`src/rtl/axis_pkt_header_parser_p.sv`:
```
// ---------------------------------------------------------------------------
// axis_pkt_header_parser_p
//
// Purpose:
//   AXI-Stream header parser/stripper between the DMA MM2S port and the
//   stream-to-BRAM datapath. It captures HDR_WORDS header words and checks
//   word 0 against MAGIC. It registers the control fields (instruction,
//   BRAM range, address start/count) and forwards only the payload
//   downstream. The declared payload length (addr_count) is enforced:
//   m_axis_tlast is forced on the last declared beat, and any surplus input
//   beats are drained.
//
// Optional feature (macro HDR_CHECKSUM_EN):
//   When defined, header word HDR_WORDS-1 must equal the XOR of words
//   0..HDR_WORDS-2 (full DATA_WIDTH). On a mismatch err_checksum pulses, the
//   fields are left untouched and the rest of the packet is drained.
//   When undefined, no check is made and err_checksum stays 0.
//
// Ports:
//   aclk, aresetn        clock, synchronous active-low reset
//   s_axis_*             input stream (header + payload)
//   m_axis_*             payload stream (combinational pass-through)
//   instruction_code     header word1[7:0]
//   bram_start/bram_end  header word2/word3 [BRAM_SEL_W-1:0]
//   addr_start           header word4[15:0]
//   addr_count           header word5[15:0], declared payload beats
//   header_valid         pulse, fields updated
//   pkt_done             pulse, payload completed
//   err_*                pulses: magic, short header, length, checksum
//   beat_count           payload beats forwarded in current packet
//   state_dbg            FSM state (IDLE=0, HDR=1, PAYLOAD=2, DRAIN=3)
//
// Handshake: a beat transfers on a channel in the cycle where tvalid and
//   tready are both high at the rising edge of aclk. Outside PAYLOAD, the
//   input is always ready. In PAYLOAD, s_axis_tready is m_axis_tready and
//   m_axis_tvalid is s_axis_tvalid, so a beat moves through in one step.
// ---------------------------------------------------------------------------
module axis_pkt_header_parser_p #(
    parameter int          DATA_WIDTH = 16,
    parameter int          HDR_WORDS  = 6,
    parameter logic [15:0] MAGIC      = 16'hA5A5,
    parameter int          BRAM_SEL_W = 5
) (
    input  logic                  aclk,
    input  logic                  aresetn,
    input  logic [DATA_WIDTH-1:0] s_axis_tdata,
    input  logic                  s_axis_tvalid,
    output logic                  s_axis_tready,
    input  logic                  s_axis_tlast,
    output logic [DATA_WIDTH-1:0] m_axis_tdata,
    output logic                  m_axis_tvalid,
    input  logic                  m_axis_tready,
    output logic                  m_axis_tlast,
    output logic [7:0]            instruction_code,
    output logic [BRAM_SEL_W-1:0] bram_start,
    output logic [BRAM_SEL_W-1:0] bram_end,
    output logic [15:0]           addr_start,
    output logic [15:0]           addr_count,
    output logic                  header_valid,
    output logic                  pkt_done,
    output logic                  err_magic,
    output logic                  err_short_hdr,
    output logic                  err_len,
    output logic                  err_checksum,
    output logic [15:0]           beat_count,
    output logic [2:0]            state_dbg
);

    localparam int               CNT_W    = $clog2(HDR_WORDS + 1);
    localparam logic [CNT_W-1:0] LAST_IDX = CNT_W'(HDR_WORDS - 1);

    typedef enum logic [2:0] {
        ST_IDLE    = 3'd0,
        ST_HDR     = 3'd1,
        ST_PAYLOAD = 3'd2,
        ST_DRAIN   = 3'd3
    } state_t;

    state_t                r_state;
    state_t                w_state_nxt;
    logic [CNT_W-1:0]      r_hdr_cnt;
    logic [CNT_W-1:0]      w_hdr_cnt_nxt;

    // Shadow copies of the header fields, filled as words arrive. They are
    // only copied to the visible fields when the whole header is accepted.
    logic [7:0]            r_sh_instr;
    logic [BRAM_SEL_W-1:0] r_sh_bstart;
    logic [BRAM_SEL_W-1:0] r_sh_bend;
    logic [15:0]           r_sh_astart;
    logic [15:0]           r_sh_acount;
    logic [7:0]            w_sh_instr_nxt;
    logic [BRAM_SEL_W-1:0] w_sh_bstart_nxt;
    logic [BRAM_SEL_W-1:0] w_sh_bend_nxt;
    logic [15:0]           w_sh_astart_nxt;
    logic [15:0]           w_sh_acount_nxt;

    logic [7:0]            r_instr;
    logic [BRAM_SEL_W-1:0] r_bstart;
    logic [BRAM_SEL_W-1:0] r_bend;
    logic [15:0]           r_astart;
    logic [15:0]           r_acount;
    logic [15:0]           r_beat_count;

    logic                  r_header_valid;
    logic                  r_pkt_done;
    logic                  r_err_magic;
    logic                  r_err_short;
    logic                  r_err_len;
    logic                  r_err_cks;

    logic                  w_header_valid;
    logic                  w_pkt_done;
    logic                  w_err_magic;
    logic                  w_err_short;
    logic                  w_err_len;
    logic                  w_err_cks;
    logic                  w_load_fields;
    logic                  w_beat_inc;

    logic                  w_in_payload;
    logic                  w_s_hs;
    logic                  w_hdr_last;
    logic                  w_count_hit;
    logic                  w_cks_ok;

    // -----------------------------------------------------------------------
    // Stream plumbing. Everything is gated by aresetn so that the outputs
    // are quiet while reset is held, even before the first reset edge.
    // -----------------------------------------------------------------------
    assign w_in_payload  = aresetn && (r_state == ST_PAYLOAD);
    assign s_axis_tready = aresetn && ((r_state == ST_PAYLOAD) ? m_axis_tready : 1'b1);
    assign m_axis_tvalid = w_in_payload && s_axis_tvalid;
    assign m_axis_tdata  = w_in_payload ? s_axis_tdata : '0;
    assign w_count_hit   = (r_beat_count == (r_acount - 16'd1));
    assign m_axis_tlast  = w_in_payload && (s_axis_tlast || w_count_hit);

    // In PAYLOAD the input and output handshakes are the same event.
    assign w_s_hs     = s_axis_tvalid && s_axis_tready;
    assign w_hdr_last = (r_hdr_cnt == LAST_IDX);

`ifdef HDR_CHECKSUM_EN
    logic [DATA_WIDTH-1:0] r_xor;

    // Running XOR of header words 0..HDR_WORDS-2. Word 0 seeds it in IDLE.
    always_ff @(posedge aclk) begin
        if (!aresetn) begin
            r_xor <= '0;
        end else if (w_s_hs && (r_state == ST_IDLE)) begin
            r_xor <= s_axis_tdata;
        end else if (w_s_hs && (r_state == ST_HDR) && !w_hdr_last) begin
            r_xor <= r_xor ^ s_axis_tdata;
        end
    end

    assign w_cks_ok = (s_axis_tdata == r_xor);
`else
    assign w_cks_ok = 1'b1;
`endif

    // -----------------------------------------------------------------------
    // Shadow capture. Words beyond 5 are ignored. The checksum word is
    // handled separately.
    // -----------------------------------------------------------------------
    always_comb begin
        w_sh_instr_nxt  = r_sh_instr;
        w_sh_bstart_nxt = r_sh_bstart;
        w_sh_bend_nxt   = r_sh_bend;
        w_sh_astart_nxt = r_sh_astart;
        w_sh_acount_nxt = r_sh_acount;
        if (w_s_hs && (r_state == ST_HDR)) begin
            if (r_hdr_cnt == CNT_W'(1)) w_sh_instr_nxt  = s_axis_tdata[7:0];
            if (r_hdr_cnt == CNT_W'(2)) w_sh_bstart_nxt = s_axis_tdata[BRAM_SEL_W-1:0];
            if (r_hdr_cnt == CNT_W'(3)) w_sh_bend_nxt   = s_axis_tdata[BRAM_SEL_W-1:0];
            if (r_hdr_cnt == CNT_W'(4)) w_sh_astart_nxt = s_axis_tdata[15:0];
            if (r_hdr_cnt == CNT_W'(5)) w_sh_acount_nxt = s_axis_tdata[15:0];
        end
    end

    // -----------------------------------------------------------------------
    // FSM next-state and pulse decode
    // -----------------------------------------------------------------------
    always_comb begin
        w_state_nxt    = r_state;
        w_hdr_cnt_nxt  = r_hdr_cnt;
        w_header_valid = 1'b0;
        w_pkt_done     = 1'b0;
        w_err_magic    = 1'b0;
        w_err_short    = 1'b0;
        w_err_len      = 1'b0;
        w_err_cks      = 1'b0;
        w_load_fields  = 1'b0;
        w_beat_inc     = 1'b0;

        case (r_state)
            ST_IDLE: begin
                if (w_s_hs) begin
                    if (s_axis_tdata[15:0] != MAGIC) begin
                        w_err_magic = 1'b1;
                        w_state_nxt = s_axis_tlast ? ST_IDLE : ST_DRAIN;
                    end else if (s_axis_tlast) begin
                        // Good magic but the packet ended at word 0.
                        w_err_short = 1'b1;
                        w_state_nxt = ST_IDLE;
                    end else begin
                        w_hdr_cnt_nxt = CNT_W'(1);
                        w_state_nxt   = ST_HDR;
                    end
                end
            end

            ST_HDR: begin
                if (w_s_hs) begin
                    if (!w_hdr_last) begin
                        if (s_axis_tlast) begin
                            w_err_short = 1'b1;
                            w_state_nxt = ST_IDLE;
                        end else begin
                            w_hdr_cnt_nxt = r_hdr_cnt + CNT_W'(1);
                        end
                    end else if (!w_cks_ok) begin
                        w_err_cks   = 1'b1;
                        w_state_nxt = s_axis_tlast ? ST_IDLE : ST_DRAIN;
                    end else begin
                        w_load_fields  = 1'b1;
                        w_header_valid = 1'b1;
                        if (w_sh_acount_nxt == 16'd0) begin
                            if (s_axis_tlast) begin
                                w_pkt_done  = 1'b1;
                                w_state_nxt = ST_IDLE;
                            end else begin
                                w_err_len   = 1'b1;
                                w_state_nxt = ST_DRAIN;
                            end
                        end else if (s_axis_tlast) begin
                            // Payload declared but the packet has none.
                            w_err_len   = 1'b1;
                            w_pkt_done  = 1'b1;
                            w_state_nxt = ST_IDLE;
                        end else begin
                            w_state_nxt = ST_PAYLOAD;
                        end
                    end
                end
            end

            ST_PAYLOAD: begin
                if (w_s_hs) begin
                    w_beat_inc = 1'b1;
                    if (w_count_hit) begin
                        w_pkt_done = 1'b1;
                        if (s_axis_tlast) begin
                            w_state_nxt = ST_IDLE;
                        end else begin
                            w_err_len   = 1'b1;
                            w_state_nxt = ST_DRAIN;
                        end
                    end else if (s_axis_tlast) begin
                        w_pkt_done  = 1'b1;
                        w_err_len   = 1'b1;
                        w_state_nxt = ST_IDLE;
                    end
                end
            end

            ST_DRAIN: begin
                if (w_s_hs && s_axis_tlast) begin
                    w_state_nxt = ST_IDLE;
                end
            end

            default: begin
                w_state_nxt = ST_IDLE;
            end
        endcase
    end

    // -----------------------------------------------------------------------
    // State, fields, counters and registered pulses
    // -----------------------------------------------------------------------
    always_ff @(posedge aclk) begin
        if (!aresetn) begin
            r_state        <= ST_IDLE;
            r_hdr_cnt      <= '0;
            r_sh_instr     <= '0;
            r_sh_bstart    <= '0;
            r_sh_bend      <= '0;
            r_sh_astart    <= '0;
            r_sh_acount    <= '0;
            r_instr        <= '0;
            r_bstart       <= '0;
            r_bend         <= '0;
            r_astart       <= '0;
            r_acount       <= '0;
            r_beat_count   <= '0;
            r_header_valid <= 1'b0;
            r_pkt_done     <= 1'b0;
            r_err_magic    <= 1'b0;
            r_err_short    <= 1'b0;
            r_err_len      <= 1'b0;
            r_err_cks      <= 1'b0;
        end else begin
            r_state        <= w_state_nxt;
            r_hdr_cnt      <= w_hdr_cnt_nxt;
            r_sh_instr     <= w_sh_instr_nxt;
            r_sh_bstart    <= w_sh_bstart_nxt;
            r_sh_bend      <= w_sh_bend_nxt;
            r_sh_astart    <= w_sh_astart_nxt;
            r_sh_acount    <= w_sh_acount_nxt;
            r_header_valid <= w_header_valid;
            r_pkt_done     <= w_pkt_done;
            r_err_magic    <= w_err_magic;
            r_err_short    <= w_err_short;
            r_err_len      <= w_err_len;
            r_err_cks      <= w_err_cks;
            if (w_load_fields) begin
                r_instr  <= w_sh_instr_nxt;
                r_bstart <= w_sh_bstart_nxt;
                r_bend   <= w_sh_bend_nxt;
                r_astart <= w_sh_astart_nxt;
                r_acount <= w_sh_acount_nxt;
            end
            // The count restarts with the header so that it reads 0 in the
            // same cycle that header_valid is high.
            if (w_load_fields) begin
                r_beat_count <= '0;
            end else if (w_beat_inc) begin
                r_beat_count <= r_beat_count + 16'd1;
            end
        end
    end

    assign instruction_code = r_instr;
    assign bram_start       = r_bstart;
    assign bram_end         = r_bend;
    assign addr_start       = r_astart;
    assign addr_count       = r_acount;
    assign beat_count       = r_beat_count;
    assign header_valid     = r_header_valid;
    assign pkt_done         = r_pkt_done;
    assign err_magic        = r_err_magic;
    assign err_short_hdr    = r_err_short;
    assign err_len          = r_err_len;
    assign err_checksum     = r_err_cks;
    assign state_dbg        = r_state;

endmodule

```
`config.mk`:
```
export PLATFORM = ihp-sg13g2
export DESIGN_NAME = axis_pkt_header_parser_p
export DESIGN_NICKNAME = d
export VERILOG_FILES = /design/src/rtl/axis_pkt_header_parser_p.sv
export SDC_FILE = /design/constraint.sdc
export NUM_CORES = 1
export LEC_CHECK = 0
export ABC_AREA = 1
export BUFFER_PORTS_ARGS = -buffer_cell sg13g2_buf_4
export CAP_MARGIN = 20
export CORE_MARGIN = 22
export CORE_UTILIZATION = 25
export CTS_BUF_LIST = sg13g2_buf_8
export DETAILED_ROUTE_END_ITERATION = 8
export GPL_TIMING_DRIVEN = 0
export PLACE_DENSITY = 0.53
export RECOVER_POWER = 100
export REMOVE_ABC_BUFFERS = 1
export SLEW_MARGIN = 20
export SYNTH_ARGS = -nofsm -noshare
export SYNTH_HDL_FRONTEND = slang
export SYNTH_SLANG_ARGS = --single-unit
```
`constraint.sdc`:
```
create_clock -name aclk -period 3.09 [get_ports aclk]
set_input_delay 0.309 -clock aclk [delete_from_list [all_inputs] [get_ports aclk]]
set_output_delay 0.309 -clock aclk [all_outputs]
set_load 0.01 [all_outputs]
```
==> flow_summary.toml, run 1 <==
[worst_setup_path]
cp-startpoint = "addr_count[1]$_SDFFE_PN0P_"
r2r_cells = 18
r2r_end = "state_dbg[0]$_SDFFE_PN0P_"
endpoint = "m_axis_tlast"
r2r-start = "state_dbg[1]$_SDFFE_PN0P_"
path_cells = "nor2_2 -> nand4_1 -> nor3_1 -> nand4_1 -> nor3_2 -> nand3_1 -> nor2_1 -> nand2_1 -> nand2_2 -> nand2_2 -> nor2b_2 -> nand3_1 -> a21oi_1 -> buf_4"
cp_num_buf_inv = 1
cp.depth = 14
critical_path_arrival_ns = 2.37
r2r_setup_slack_ns = 0.58
crit_slowest_cell = "nand4_1"
cp_slowest_stage_delay_ns = 0.28
startpoint_type = "flip-flop"
cp_top_family = "simple AND/OR/NAND/NOR gates"
critPathCaptureType = "primary output"
required_ns = 2.78
cp_max_fo = 5
critPathKind = "flip-flop to primary output"

[clock_tree]
htree_levels = 5
numCtsBuffers = 49
cts-hold-fix-buffers = 0
cts.reportedPaths.clkPinSlew_ns = 0.02
clock_latency_ns = 0.30
clk_path_buf_depth = 3
tritoncts = "built"
root_buffer = "buf_8"
cts_sinks = 126

[placed_design]
dp_cells = 986
gp_congestion = 0.508
io_buffers = 112
place_ws_ns = -0.0766
hpwl_mm = 21.2

[sta]
setup_slack_ns = 0.411
finalCriticalPeriod_ns = 2.68
finalSetupViolations = 0
drv_fanout = 1
setup_tns_ns = 0
rsz0062_at_grt = "false"
finalMaxSlewViolations = 0
finClkSkew_ns = 0.00734
final_hold_viol_count = 0
tightest_slew_ns = 0.292
fin_crit_sh = 0.867
max_freq_ghz = 0.373
slew_headroom = 0.884

[cells_and_area]
drive_gt1_frac = 0.0897
fin_nets = 1058
antenna_cells = 0
final_cell_mix = "nor2_1, dfrbpq_1, tiehi"
layout_commonest_cell = "nor2_1"
syn2layout_area_growth_pct = 29.6
fin_cells = 1037
fin_util = 0.329

[pwr]
leakagePower_nw = 1870
powerDensity_nw_per_um2 = 281
total_power_w = 0.00405
ir_drop_uv = 3310

[die]
ioPinCount = 115
fp.dieH_um = 255
die_area_um2 = 64900
rows = 55
die_x_um = 255
core_um2 = 43700
start_util = 0.254
tap_cells = 0

[drt]
first_pass_iters = 4
wl_metal4_um = 442
final_antenna_net_count = 0
vias = 5163
remaining_drc_errors = 0
vias_per_cell = 4.98
routed_wl_mm = 26.5
first_iter_violations = 126
wl_metal2_mm = 14.4
metal3_length_mm = 11.7
wire_per_inst_um = 25.6

[hold_path]
min_path_type = "primary input to flip-flop"

[global_route]
grt_pass1_vias = 5647
antenna_found_initial = 0
grt_pass1_wl_mm = 40.3
grt_use_total = 0.0559
grt_max_degree = 17
grt_overflow = 0

[synth]
synth_seq_area_share = 0.556
avgSynthCellArea_um2 = 15.0
yosysWarnings = 1
synth_cells = 739
synthDistinctLibCells = 30
synth_area_um2 = 11100
synth_seq_cells = 126

[outcome]
outcome = "finished with violations"
violations = "fanout limit"

[run]
max_cap_violations = 0
==> logic make-up after synthesis <==
| family | count (synthesis) | share of synthesized area |
|---|---|---|
| compound gates | 85 | 0.0712 |
| flops | 126 | 0.556 |
| xor+xnor | 12 | 0.0157 |
| simple gates | 373 | 0.278 |
| buf+inv | 141 | 0.0779 |
| other cells | 2 | 0.00131 |
==> through the flow <==
step / hold slack (ns) / area, um^2
after detailed placement: 0.281 / 13700
after global placement: 0.280 / 13400
final: 0.199 / 14400
after CTS: 0.182 / 14800
after floorplan: 0.285 / 11800
after global routing: 0.177 / 14400
==> worst register-to-register path, stage by stage (launching register included) <==
cell	delay (ns)
dfrbpq_1	0.26
inv_2	0.06
nor2_2	0.10
a21oi_1	0.10
nand2_1	0.13
nor2_1	0.07
inv_1	0.10
buf_1	0.21
buf_1	0.22
buf_1	0.21
nor2_1	0.10
a21oi_1	0.10
nand4_1	0.18
nor2_1	0.09
nand2_1	0.13
a21o_1	0.14
nand2_1	0.04
nand2_1	0.07
a21oi_2	0.06
==> metal layers <==
metal,part of all wire,track usage
Metal2,0.54,0.137
Metal3,0.44,0.0904
Metal4,0.017,0.00108
Metal5,0,0
==> flip-flops by register name (all words and copies together) (netlist names), 2 cells and up <==
signal            flops
r_hdr_cnt             3
bram_start            5
bram_end              5
r_sh_bstart           5
r_sh_bend             5
instruction_code      8
addr_start           16
r_sh_acount          16
r_sh_astart          16
addr_count           16
r_sh_instr            8
state_dbg             2
beat_count           16
==> synthesized netlist by cell type, drive strengths merged <==
master	count	area, um^2
nor3	52	486
nand3	23	209
and2	1	9.07
xor2	3	43.5
a21oi	62	573
nand2b	3	27.2
nand4	12	131
tiehi	1	7.26
nor2b	34	319
o21ai	21	191
a21o	1	12.7
nand2	73	570
buf	32	265
nand3b	2	25.4
nor2	167	1240
nor4	6	65.3
xnor2	9	131
a221oi	1	14.5
inv	109	601
tielo	1	7.26
dfrbpq	126	6170
==> area by class of cell <==
| type | instances | area [um^2] |
|---|---|---|
| Multi-Input combinational cell | 470 | 4010 |
| Clock inverter | 2 | 10.9 |
| Inverter | 109 | 599 |
| Clock buffer | 49 | 1160 |
| Fill cell | 2985 | 29300 |
| Tie cell | 128 | 929 |
| Sequential cell | 126 | 6170 |
| Timing Repair Buffer | 153 | 1510 |
==> timing repair <==
item / CTS / global route
resized for setup: 0 / 1
endpoints found under the setup margin: 0 / 1
setup buffers: 0 / 0
==> worst min-delay path by stage <==
stage / depth (start not counted) / start / endpoint
5_1_grt: 3 / aresetn / instruction_code[7]$_SDFFE_PN0P_
2_1_floorplan: 2 / r_sh_astart[0]$_SDFF_PN0_ / r_sh_astart[0]$_SDFF_PN0_
4_1_cts: 3 / aresetn / r_hdr_cnt[1]$_SDFFE_PN0P_
6_report: 3 / aresetn / r_hdr_cnt[1]$_SDFFE_PN0P_
3_5_place_dp: 2 / addr_start[9]$_SDFFE_PN0P_ / addr_start[9]$_SDFFE_PN0P_
3_3_place_gp: 2 / addr_start[6]$_SDFFE_PN0P_ / addr_start[6]$_SDFFE_PN0P_
==> report_power, final <==
group,switching (W),internal [W]
Sequential,0.00000206,0.00221
Combinational,0.0000724,0.0000323
Clock,0.000567,0.00116
Total,0.000642,0.00341
(Power assumes the default switching activity.)
==> run 2, diff against run 1 <==
CAP_MARGIN = not set   (was 20)
PLACE_DENSITY = not set   (was 0.53)
PLACE_DENSITY_LB_ADDON = 0.08   (was not set)
==> flow_summary.toml, run 2 (synthesis results as in run 1) <==
[outcome]
outcome = "finished with violations"
violations = "fanout limit"

[clock_tree]
numCtsBuffers = 49
root_buffer = "buf_8"
htree_levels = 5
cts.reportedPaths.clkPinSlew_ns = 0.02
cts_sinks = 126
clk_path_buf_depth = 3
postCtsSetupBuffers = 0
cts_resized = 0
cts-hold-fix-buffers = 0
tritoncts = "built"
clock_latency_ns = 0.30

[worst_setup_path]
critPathKind = "flip-flop to primary output"
cp_max_fo = 6
r2r_end = "state_dbg[0]$_SDFFE_PN0P_"
critPathCaptureType = "primary output"
r2r_cells = 18
r2r_setup_slack_ns = 0.57
r2r-start = "state_dbg[0]$_SDFFE_PN0P_"
required_ns = 2.78
critical_path_arrival_ns = 2.30
startpoint_type = "flip-flop"

[sta]
finalSetupViolations = 0
hold_slack_ns = 0.217
fin_crit_sh = 0.845
finClkSkew_ns = 0.00593
drv_fanout = 1
rsz0062_at_grt = "false"
finalMaxSlewViolations = 0
tightest_slew_ns = 0.317
setup_slack_ns = 0.480
slew_headroom = 0.874
finalCriticalPeriod_ns = 2.61
final_hold_viol_count = 0
max_freq_ghz = 0.383

[drt]
wl_metal2_mm = 14.3
remaining_drc_errors = 0
routed_wl_mm = 27.1
wire_per_inst_um = 26.1
metal3_length_mm = 12.6
wl_metal4_um = 183
vias_per_cell = 4.95
first_pass_iters = 4
vias = 5127
first_iter_violations = 134
final_antenna_net_count = 0

[cells_and_area]
fin_util = 0.329
syn2layout_area_growth_pct = 29.3
antenna_cells = 0
drive_gt1_frac = 0.0907
fin_nets = 1057
finalInstanceArea_um2 = 14400
layout_commonest_cell = "nor2_1"
fin_cells = 1036
final_cell_mix = "nor2_1, dfrbpq_1, tiehi"

[pwr]
ir_drop_uv = 2130
powerDensity_nw_per_um2 = 282
leakagePower_nw = 1870

[global_route]
grt_max_degree = 17
grt_pass1_vias = 5614
antenna_found_initial = 0
grt_pass1_wl_mm = 40.6
grt_use_total = 0.0567
grt_overflow = 0

[placed_design]
gp_congestion = 0.513
hpwl_mm = 21.4
place_ws_ns = 0.131
io_buffers = 112
placed_cell_area_um2 = 13700
dp_cells = 985

[hold_path]
holdPathStages = 3
min_path_type = "primary input to flip-flop"
whs_endpoint = "r_sh_astart[10]$_SDFF_PN0_"
holdCritStartpoint = "s_axis_tdata[10]"

[die]
die_area_um2 = 64900
tap_cells = 0
ioPinCount = 115
start_util = 0.254
fp.dieH_um = 255
core_um2 = 43700
rows = 55
die_x_um = 255

[run]
max_cap_violations = 0
run 2: changes by cell type in the layout (fill, tap and decap cells not counted), moves of 2 or more:
| cell | delta |
|---|---|
| nand2_1 | -2 |
| nand2_2 | +2 |
| buf_1 | +5 |
| dlygate4sd2_1 | -3 |
| buf_4 | -2 |
run 2: critical path, cell delays in order (launching register included):
cell and delay, ns:
dfrbpq_1 0.22, nor2_2 0.11, nand4_1 0.21, nor3_2 0.15
nand4_1 0.28, nor3_2 0.15, nand3_1 0.17, nor2_1 0.09
nand2_1 0.07, nand2_2 0.04, nand2_2 0.04, nor2b_2 0.06
nand3_1 0.15, a21oi_1 0.12, buf_4 0.12
run 2: worst max-delay path by stage:
stage          slack [ns]                    endpoint  depth (start not counted)                  startpoint
4_1_cts              0.41                m_axis_tlast                         14  addr_count[0]$_SDFFE_PN0P_
5_1_grt              0.06          err_len$_SDFF_PN0_                         18                     aresetn
3_5_place_dp         0.13          err_len$_SDFF_PN0_                         18                     aresetn
6_report             0.48                m_axis_tlast                         14  addr_count[0]$_SDFFE_PN0P_
3_3_place_gp        -2.40  addr_count[2]$_SDFFE_PN0P_                          8                     aresetn
2_1_floorplan       -0.01  addr_start[0]$_SDFFE_PN0P_                          8                     aresetn
run 2: area by class of cell:
type / count / area, um^2
Multi-Input combinational cell: 470 / 4020
Inverter: 109 / 601
Clock buffer: 49 / 1160
Timing Repair Buffer: 152 / 1470
Tie cell: 128 / 929
Fill cell: 2997 / 29300
Clock inverter: 2 / 10.9
Sequential cell: 126 / 6170
run 2: routing by layer:
layer	global-route usage	up-vias	share of wire
Metal1	-	2898	-
Metal4	0.000605	0	0.0068
Metal5	0	-	0
Metal3	0.0970	29	0.46
Metal2	0.133	2200	0.53
run 2: metrics by stage:
stage	total power, W	TNS (ns)
final	0.00405	0
after global routing	0.00419	0
after CTS	0.00410	0
after detailed placement	0.00234	0
after global placement	0.00234	-144.61
after floorplan	0.00228	-0.293
run 2: power by group:
part	internal [W]	total [W]	switching (W)
combinational	0.0000314	0.000103	0.0000716
sequential	0.00221	0.00222	0.00000203
clock	0.00116	0.00173	0.000568
